### config.mk
export PLATFORM = ihp-sg13g2
export DESIGN_NAME = hazard_ctrl_flat
export DESIGN_NICKNAME = d
export VERILOG_FILES = /design/src/rtl/hazard_pkg.sv /design/src/rtl/hazard_ctrl_if.sv /design/src/rtl/hazard_perf_cnt.sv /design/src/rtl/hazard_ctrl.sv /design/src/flat_wrapper.sv
export SDC_FILE = /design/constraint.sdc
export NUM_CORES = 1
export LEC_CHECK = 0
export BUFFER_PORTS_ARGS = -buffer_cell sg13g2_buf_2
export CAP_MARGIN = 10
export CORE_ASPECT_RATIO = 1.1
export CORE_MARGIN = 24
export CORE_UTILIZATION = 46
export CTS_CLUSTER_DIAMETER = 40
export DETAILED_ROUTE_END_ITERATION = 8
export PLACE_DENSITY = 0.69
export SLEW_MARGIN = 5
export SYNTH_ARGS = -nofsm -noshare
export SYNTH_HDL_FRONTEND = slang
export SYNTH_SLANG_ARGS = --single-unit
export TNS_END_PERCENT = 30
### constraint.sdc
create_clock -name clk -period 1.85 [get_ports clk]
set_input_delay 0.37 -clock clk [delete_from_list [all_inputs] [get_ports clk]]
set_output_delay 0.37 -clock clk [all_outputs]
set_load 0.01 [all_outputs]
### src/rtl/hazard_pkg.sv
// Shared types and constants for the pipeline hazard controller.
package hazard_pkg;

  localparam int unsigned REG_W  = 5;
  localparam int unsigned WAIT_W = 8;

  localparam logic [REG_W-1:0] REG_ZERO = 5'd0;

  typedef enum logic [1:0] {
    RUN      = 2'd0,
    MEM_WAIT = 2'd1,
    HALT     = 2'd2
  } state_t;

endpackage

### src/rtl/hazard_ctrl_if.sv
// Pipeline-side view of the hazard controller: hazard sources in, stall/flush controls out.
interface hazard_ctrl_if #(
  parameter int unsigned CNT_W = 32
) ();
  import hazard_pkg::*;

  logic [REG_W-1:0] id_rs1_addr;
  logic [REG_W-1:0] id_rs2_addr;
  logic             id_uses_rs1;
  logic             id_uses_rs2;
  logic             ex_mem_read;
  logic             ex_write_reg_enable;
  logic [REG_W-1:0] ex_rd_addr;
  logic             ex_branch_taken;
  logic             me_mem_req;
  logic             dmem_ready;

  logic             pc_stall;
  logic             if_id_stall;
  logic             if_id_flush;
  logic             id_ex_stall;
  logic             id_ex_flush;
  logic             ex_me_stall;
  logic             me_wb_bubble;
  logic             watchdog_err;
  logic [CNT_W-1:0] stall_cycles;
  logic [CNT_W-1:0] flush_count;

  // Pipeline side: presents hazard sources, consumes controls.
  modport master (
    output id_rs1_addr, id_rs2_addr, id_uses_rs1, id_uses_rs2,
           ex_mem_read, ex_write_reg_enable, ex_rd_addr, ex_branch_taken,
           me_mem_req, dmem_ready,
    input  pc_stall, if_id_stall, if_id_flush, id_ex_stall, id_ex_flush,
           ex_me_stall, me_wb_bubble, watchdog_err, stall_cycles, flush_count
  );

  // Controller side.
  modport slave (
    input  id_rs1_addr, id_rs2_addr, id_uses_rs1, id_uses_rs2,
           ex_mem_read, ex_write_reg_enable, ex_rd_addr, ex_branch_taken,
           me_mem_req, dmem_ready,
    output pc_stall, if_id_stall, if_id_flush, id_ex_stall, id_ex_flush,
           ex_me_stall, me_wb_bubble, watchdog_err, stall_cycles, flush_count
  );

endinterface

### src/rtl/hazard_perf_cnt.sv
// Wrapping event counter with synchronous reset.
module hazard_perf_cnt #(
  parameter int unsigned W = 32
) (
  input  logic         clk,
  input  logic         rst,
  input  logic         en,
  output logic [W-1:0] count
);

  // Count enabled cycles; wraps naturally at 2^W.
  always_ff @(posedge clk) begin
    if (rst) begin
      count <= '0;
    end else if (en) begin
      count <= count + W'(1);
    end
  end

endmodule

### src/rtl/hazard_ctrl.sv
// Stall/flush controller for the five-stage core: load-use, taken branch,
// data-memory wait freeze, wait watchdog and performance counters.
module hazard_ctrl
  import hazard_pkg::*;
#(
  parameter int unsigned MAX_WAIT = 16,
  parameter int unsigned CNT_W    = 32
) (
  input  logic         clk,
  input  logic         rst,
  hazard_ctrl_if.slave bus
);

  state_t            st;
  logic [WAIT_W-1:0] wait_cnt;
  logic              err;

  logic mem_busy;
  logic load_use;
  logic freeze;
  logic branch_sel;
  logic load_sel;

  // Hazard detection; the freeze also covers MEM_WAIT since mem_busy holds there.
  always_comb begin
    mem_busy   = bus.me_mem_req & ~bus.dmem_ready;
    load_use   = bus.ex_mem_read & bus.ex_write_reg_enable &
                 (bus.ex_rd_addr != REG_ZERO) &
                 ((bus.id_uses_rs1 & (bus.id_rs1_addr == bus.ex_rd_addr)) |
                  (bus.id_uses_rs2 & (bus.id_rs2_addr == bus.ex_rd_addr)));
    freeze     = ~rst & ((st == HALT) | mem_busy);
    branch_sel = ~rst & ~freeze & bus.ex_branch_taken;
    load_sel   = ~rst & ~freeze & ~bus.ex_branch_taken & load_use;
  end

  // Same-cycle pipeline controls, priority freeze > branch > load-use.
  always_comb begin
    bus.pc_stall     = freeze | load_sel;
    bus.if_id_stall  = freeze | load_sel;
    bus.if_id_flush  = branch_sel;
    bus.id_ex_stall  = freeze;
    bus.id_ex_flush  = branch_sel | load_sel;
    bus.ex_me_stall  = freeze;
    bus.me_wb_bubble = freeze;
  end

  // Memory-wait FSM with watchdog; HALT is left only through reset.
  always_ff @(posedge clk) begin
    if (rst) begin
      st       <= RUN;
      wait_cnt <= '0;
      err      <= 1'b0;
    end else begin
      unique case (st)
        RUN: begin
          if (mem_busy) begin
            st       <= MEM_WAIT;
            wait_cnt <= WAIT_W'(1);
          end
        end
        MEM_WAIT: begin
          if (!mem_busy) begin
            st       <= RUN;
            wait_cnt <= '0;
          end else if (wait_cnt == WAIT_W'(MAX_WAIT)) begin
            st  <= HALT;
            err <= 1'b1;
          end else begin
            wait_cnt <= wait_cnt + WAIT_W'(1);
          end
        end
        HALT: begin
          st <= HALT;
        end
        default: begin
          st       <= RUN;
          wait_cnt <= '0;
        end
      endcase
    end
  end

  assign bus.watchdog_err = err;

  hazard_perf_cnt #(.W(CNT_W)) u_stall_cnt (
    .clk   (clk),
    .rst   (rst),
    .en    (bus.pc_stall),
    .count (bus.stall_cycles)
  );

  hazard_perf_cnt #(.W(CNT_W)) u_flush_cnt (
    .clk   (clk),
    .rst   (rst),
    .en    (branch_sel),
    .count (bus.flush_count)
  );

endmodule

### src/flat_wrapper.sv
// flat-port wrapper written by rule: the top's interface ports become plain ports
module hazard_ctrl_flat import hazard_pkg::*;
#(
  parameter int unsigned MAX_WAIT = 16,
  parameter int unsigned CNT_W    = 32
)
  (clk, rst, bus_id_rs1_addr, bus_id_rs2_addr, bus_id_uses_rs1, bus_id_uses_rs2, bus_ex_mem_read, bus_ex_write_reg_enable, bus_ex_rd_addr, bus_ex_branch_taken, bus_me_mem_req, bus_dmem_ready, bus_pc_stall, bus_if_id_stall, bus_if_id_flush, bus_id_ex_stall, bus_id_ex_flush, bus_ex_me_stall, bus_me_wb_bubble, bus_watchdog_err, bus_stall_cycles, bus_flush_count);
  hazard_ctrl_if #(.CNT_W(CNT_W)) bus_i ();
  input  logic clk;
  input  logic rst;
  input wire logic [$bits(bus_i.id_rs1_addr)-1:0] bus_id_rs1_addr;
  input wire logic [$bits(bus_i.id_rs2_addr)-1:0] bus_id_rs2_addr;
  input wire logic [$bits(bus_i.id_uses_rs1)-1:0] bus_id_uses_rs1;
  input wire logic [$bits(bus_i.id_uses_rs2)-1:0] bus_id_uses_rs2;
  input wire logic [$bits(bus_i.ex_mem_read)-1:0] bus_ex_mem_read;
  input wire logic [$bits(bus_i.ex_write_reg_enable)-1:0] bus_ex_write_reg_enable;
  input wire logic [$bits(bus_i.ex_rd_addr)-1:0] bus_ex_rd_addr;
  input wire logic [$bits(bus_i.ex_branch_taken)-1:0] bus_ex_branch_taken;
  input wire logic [$bits(bus_i.me_mem_req)-1:0] bus_me_mem_req;
  input wire logic [$bits(bus_i.dmem_ready)-1:0] bus_dmem_ready;
  output wire logic [$bits(bus_i.pc_stall)-1:0] bus_pc_stall;
  output wire logic [$bits(bus_i.if_id_stall)-1:0] bus_if_id_stall;
  output wire logic [$bits(bus_i.if_id_flush)-1:0] bus_if_id_flush;
  output wire logic [$bits(bus_i.id_ex_stall)-1:0] bus_id_ex_stall;
  output wire logic [$bits(bus_i.id_ex_flush)-1:0] bus_id_ex_flush;
  output wire logic [$bits(bus_i.ex_me_stall)-1:0] bus_ex_me_stall;
  output wire logic [$bits(bus_i.me_wb_bubble)-1:0] bus_me_wb_bubble;
  output wire logic [$bits(bus_i.watchdog_err)-1:0] bus_watchdog_err;
  output wire logic [$bits(bus_i.stall_cycles)-1:0] bus_stall_cycles;
  output wire logic [$bits(bus_i.flush_count)-1:0] bus_flush_count;
  assign bus_i.id_rs1_addr = bus_id_rs1_addr;
  assign bus_i.id_rs2_addr = bus_id_rs2_addr;
  assign bus_i.id_uses_rs1 = bus_id_uses_rs1;
  assign bus_i.id_uses_rs2 = bus_id_uses_rs2;
  assign bus_i.ex_mem_read = bus_ex_mem_read;
  assign bus_i.ex_write_reg_enable = bus_ex_write_reg_enable;
  assign bus_i.ex_rd_addr = bus_ex_rd_addr;
  assign bus_i.ex_branch_taken = bus_ex_branch_taken;
  assign bus_i.me_mem_req = bus_me_mem_req;
  assign bus_i.dmem_ready = bus_dmem_ready;
  assign bus_pc_stall = bus_i.pc_stall;
  assign bus_if_id_stall = bus_i.if_id_stall;
  assign bus_if_id_flush = bus_i.if_id_flush;
  assign bus_id_ex_stall = bus_i.id_ex_stall;
  assign bus_id_ex_flush = bus_i.id_ex_flush;
  assign bus_ex_me_stall = bus_i.ex_me_stall;
  assign bus_me_wb_bubble = bus_i.me_wb_bubble;
  assign bus_watchdog_err = bus_i.watchdog_err;
  assign bus_stall_cycles = bus_i.stall_cycles;
  assign bus_flush_count = bus_i.flush_count;
  hazard_ctrl #(.MAX_WAIT(MAX_WAIT), .CNT_W(CNT_W)) u_core (.clk(clk), .rst(rst), .bus(bus_i));
endmodule
# [Word-level counts from Yosys, hierarchy flattened]
# Index checks and enable logic that the tools add are counted.
[op_classes] eq_ne=8 bitwise_logic=20 n_reduce_logical=5 n_addsub=3 mux=8
[op_table] cell="$add A32 B1 Y32 const B" count=2
[op_table] cell="$mux W8" count=3
[op_table] cell="$pmux W8 S3" count=1
[op_table] cell="$and A1 B1 Y1" count=11
[op_table] cell="$eq A5 B5 Y1" count=2
[op_table] cell="$add A8 B1 Y8 const B" count=1
[op_table] cell="$eq A8 B5 Y1 const B" count=1
[op_table] cell="$mux W2" count=3
[op_table] cell="$ne A3 B3 Y1 const B" count=2
[op_table] cell="$pmux W2 S3" count=1
[op_table] cell="$reduce_and A3 Y1" count=2
[op_table] cell="$not A1 Y1" count=5
[op_table] cell="$reduce_bool A5 Y1" count=1
[op_table] cell="$or A1 B1 Y1" count=4
[op_table] cell="$eq A2 B1 Y1 const B" count=1
[op_table] cell="$eq A2 B2 Y1 const B" count=1
[op_table] cell="$logic_not A2 Y1" count=1
[op_table] cell="$ne A2 B1 Y1 const B" count=1
[op_table] cell="$reduce_and A2 Y1" count=1
[word_totals] output_inout_bits=72 regBits=75 elab_cells=49

# [Longest topological paths before layout]
[depth] depth_word=9 mapped_depth=9

# [Modules after synthesis]
# Synthesis repeated with hierarchy kept, for this count alone.
[unflattened] cells_unflattened=464 area_unflattened_um2=7638.6
[modules_own_cells] mod="hazard_perf_cnt" cells_each=184 instances=2 seq_area_each_um2=1567.6 area_per_inst_um2=3129.8
[modules_own_cells] mod="hazard_ctrl" cells_each=96 instances=1 seq_area_each_um2=538.9 area_per_inst_um2=1378.9

# [Least setup slack after synthesis]
# No wires, ideal clock.
[synth_path] path_kind="input to output" start="input rst" end="output bus_pc_stall" required_time_ps=1480 stages=8 t_arrival_ps=1175 path_slack_ps=305 path_buffers=4 cell_sequence="buf_8 -> inv_2 -> and3_1 -> nand4_1 -> o21ai_1 -> buf_8 -> buf_8 -> buf_1"
[synth_between] elab_chain_len=7
[synth_lines] element="from (decl)" line="flat_wrapper.sv:10" rtl="input logic rst;"
[synth_lines] element="$not A1 Y1 *" line="hazard_ctrl.sv:31, hazard_ctrl.sv:33"
[synth_lines] element="$and A1 B1 Y1" line="hazard_ctrl.sv:31" rtl="freeze = ~rst & ((st == HALT) | mem_busy);"
[synth_lines] element="$not A1 Y1" line="hazard_ctrl.sv:33" rtl="load_sel = ~rst & ~freeze & ~bus.ex_branch_taken & load_use;"
[synth_lines] element="$and A1 B1 Y1 (3 in series)" line="hazard_ctrl.sv:33"
[synth_lines] element="$or A1 B1 Y1 *"
[synth_lines] element="to (decl)" line="flat_wrapper.sv:21" rtl="output wire logic [$bits(bus_i.pc_stall)-1:0] bus_pc_stall;"
# Every way passes the cells marked *; elsewhere a longest branch is shown, timed or not.

# [Worst setup path after layout]
[layout_path] start="register u_core.st[0]" end="output bus_if_id_stall"
[layout_between] elab_chain_len=8
[layout_lines] element="from (decl)" line="hazard_ctrl.sv:14" rtl="state_t st;"
[layout_lines] element="from (signal assigned)" line="hazard_ctrl.sv:50" rtl="st <= RUN;"
[layout_lines] element="from (signal assigned)" line="hazard_ctrl.sv:57" rtl="st <= MEM_WAIT;"
[layout_lines] element="from (signal assigned)" line="hazard_ctrl.sv:63" rtl="st <= RUN;"
[layout_lines] element="$eq A2 B2 Y1 *" line="hazard_ctrl.sv:31"
[layout_lines] element="$or A1 B1 Y1 *" line="hazard_ctrl.sv:31"
[layout_lines] element="$and A1 B1 Y1 *" line="hazard_ctrl.sv:31"
[layout_lines] element="$not A1 Y1" line="hazard_ctrl.sv:33"
[layout_lines] element="$and A1 B1 Y1 (3 in series)" line="hazard_ctrl.sv:33"
[layout_lines] element="$or A1 B1 Y1 *" line="hazard_ctrl.sv:39" rtl="bus.if_id_stall = freeze | load_sel;"
[layout_lines] element="to (decl)" line="flat_wrapper.sv:22" rtl="output wire logic [$bits(bus_i.if_id_stall)-1:0] bus_if_id_stall;"
# Marked as above.

==> summary.txt <==
Routing
  • DRC viols: 0
  • Drt total wl: 14.7 mm
  • 1st-iter DRT viols: 105
  • DR vias/cell: 5.28
  • ANT nets after route: 0
  • First-pass detailed-route iteration total: 4
  • WL/cell: 22.2 um
  • Vias after detailed routing: 3510

Clock tree
  • Cts repair resizes: 0
  • Setup Buffers After CTS: 0
  • Clock Root Buffer: buf_4
  • CTS tree: built
  • Clock Tree Buf Depth: 2
  • Clk slew on worst S/H paths: 0.03 ns
  • CTS Sinks: 75
  • CTS H-tree lvls: 4
  • Number of CTS-inserted buffers: 17
  • Worst-Skew Late Latency: 0.33 ns
  • Post-CTS Hold Buffers: 0

Floorplan
  • Starting Density: 47.2%
  • Core ar.: 0.0163 sq mm
  • Die Height: 184 um
  • Die Width: 171 um
  • Cell row count: 35
  • Tap Count: 0
  • Die ar.: 0.0315 sq mm
  • Io pins: 96

Critical path
  • Crit path launch type: flip-flop
  • WP data arrival: 1.33 ns
  • Stages on the worst setup path: 6
  • Worst path buffer plus inverter count: 2
  • Reg2Reg Setup Slack: 0.37 ns
  • Crit. End Element: output pin
  • CP Class: reg -> out
  • Worst-path cell chain: nand2b_2 -> and3_1 -> nand4_1 -> o21ai_1 -> buf_8 -> buf_2
  • Delay-heaviest family, CP: simple AND/OR/NAND/NOR gates
  • CP max stage cell: dfrbpq_1
  • Worst-path maximum fanout: 8
  • Cell depth of the worst flop-to-flop path: 9
  • CP max stage delay: 0.22 ns
  • Critical Path RT: 1.48 ns

Final layout
  • Most common cell after layout, fill and taps aside: buf_2
  • Fill count: 927
  • ANT cells: 0
  • Multi-input gate area in the final layout: 0.00340 sq mm
  • Fraction of layout cells with a size suffix above 1: 18.9%
  • Sequential cell area: 0.00367 sq mm
  • Layout area overhead: 21.5%
  • Layout Nets: 686
  • Utilization after layout: 57.4%
  • Most frequent cells in the layout: 100 x buf_2, 75 x dfrbpq_1, 75 x tiehi

GRT
  • Vias in the first global route: 3590
  • GRT overflow: 0
  • Global-route wire length before repair: 22.9 mm
  • GR Util All Layers: 6.33%
  • Initial antenna violation count: 0
  • Largest net degree at the start of global routing: 17

Run
  • Max Cap Violations: 0

Run status
  • Outcome: finished, violations left
  • Failing checks: fanout limit

STA
  • Final Max Slew Viols: 0
  • Slew HR: 88.9%
  • Period utilisation layout: 91.8%
  • Post-route minimum period: 1.70 ns
  • RSZ-0062 raised after global routing: false
  • Max-fanout violation count: 1
  • Slew @ Worst Pin: 0.279 ns
  • Max Fclk: 0.589 GHz
  • Setup violators final: 0
  • Final Skew: 0.00885 ns
  • Final hold violation count: 0
  • Setup TNS: 0 ns

Placement
  • Port bufs: 95
  • GP Congestion: 0.548
  • Dpl hpwl: 11.8 mm

Yosys
  • Yosys top cell area share: 47.7%
  • Sequential cell area fraction in the yosys report: 47.7%
  • Mean area per synthesized cell: 16.2 sq um
  • Synthesized area: 0.00771 sq mm
  • Synth area leaders: dfrbpq_1 48%, nor2_1 5.5%, nand3_1 4.7%
  • Synthesized instance count: 477
  • Synth unique cells: 31
  • #FFs+latches synth: 75
  • Synth warnings: 1
  • Yosys top cell by area: dfrbpq_1

Worst hold path
  • Worst hold stages: 2
  • Hold WC Path Type: in -> reg

Pwr
  • VDD IR max: 10000 uV
  • Leakage: 0.471 uW
  • PD cells: 366 mW/mm^2
==> final timing paths <==
check                                       start                                         to
max                     u_core.st[0]$_SDFFE_PP0P_                            bus_if_id_stall
min                                           rst            u_core.wait_cnt[4]$_SDFFE_PP0P_
max reg2reg             u_core.st[0]$_SDFFE_PP0P_  u_core.u_stall_cnt.count[23]$_SDFFE_PP0P_
min reg2reg  u_core.bus.watchdog_err$_SDFFE_PP0P_       u_core.bus.watchdog_err$_SDFFE_PP0P_
==> sequential cells by signal, summed over array words and instances (netlist names) <==
register                  count
u_core.wait_cnt               8
u_core.u_flush_cnt.count     32
u_core.st                     2
u_core.u_stall_cnt.count     32
u_core.bus.watchdog_err       1
==> cell type report <==
cell class | count | area share (%)
Timing Repair Buffer | 123 | 11.6
Tie cell | 75 | 5.81
Inverter | 43 | 2.56
Sequential cell | 75 | 39.2
Clock inverter | 5 | 0.291
Multi-Input combinational cell | 327 | 36.3
Clock buffer | 17 | 4.18
==> stage by stage <==
| stage | hold WS (ns) | cells | power, uW | area, sq um | setup slack (ns) |
|---|---|---|---|---|---|
| finish | 0.243 | 665 | 3430 | 9370 | 0.152 |
| CTS | 0.233 | 665 | 3460 | 9370 | 0.0829 |
| global route | 0.222 | 665 | 3530 | 9370 | 0.0135 |
| detailed placement | 0.291 | 643 | 2350 | 8950 | 0.130 |
| floorplan | 0.291 | 551 | 2310 | 8240 | 0.305 |
| global placement | 0.282 | 643 | 2350 | 8950 | 0.135 |
==> layer usage <==
metal | share of wire [%] | wire (um) | GRT usage (%)
Metal2 | 54 | 7990 | 15.3
Metal3 | 45 | 6630 | 10.5
Metal4 | 0.72 | 106 | 0
Metal5 | 0.027 | 4 | 0
==> where the power goes <==
part           total [uW]  switching, uW  internal (uW)
Combinational         123           77.8           45.6
Sequential           2210           5.12           2200
Clock                1100            442            658
==> kinds of logic (layout without fill, tap and decap cells) <==
group                  Yosys count  in the layout  share of synthesized area (%)
buffers and inverters           74            188                           8.15
flip-flops                      75             75                           47.7
other                            1             75                         0.0942
XOR/XNOR                        43             43                           8.10
AO/OA/AOI/OAI                   64             64                           8.57
AND/OR/NAND/NOR                210            210                           25.1
multiplexers                    10             10                           2.35
==> cells in the mapped netlist <==
master / count
a21o_1: 21
buf_4: 2
nand3_1: 40
xor2_1: 20
dfrbpq_1: 75
and3_1: 7
tiehi: 1
a22oi_1: 2
mux2_1: 10
nor3_2: 3
nand2_1: 19
nand2b_2: 1
nor2_1: 58
buf_16: 1
o21ai_1: 11
nor2b_1: 7
and4_1: 11
inv_1: 40
nor4_1: 16
a21oi_1: 30
xnor2_1: 23
buf_2: 7
inv_2: 3
buf_1: 15
nor2b_2: 1
nand2b_1: 3
nor3_1: 13
nand4_1: 12
and2_1: 16
buf_8: 6
or2_1: 3
(Power assumes the default switching activity.)
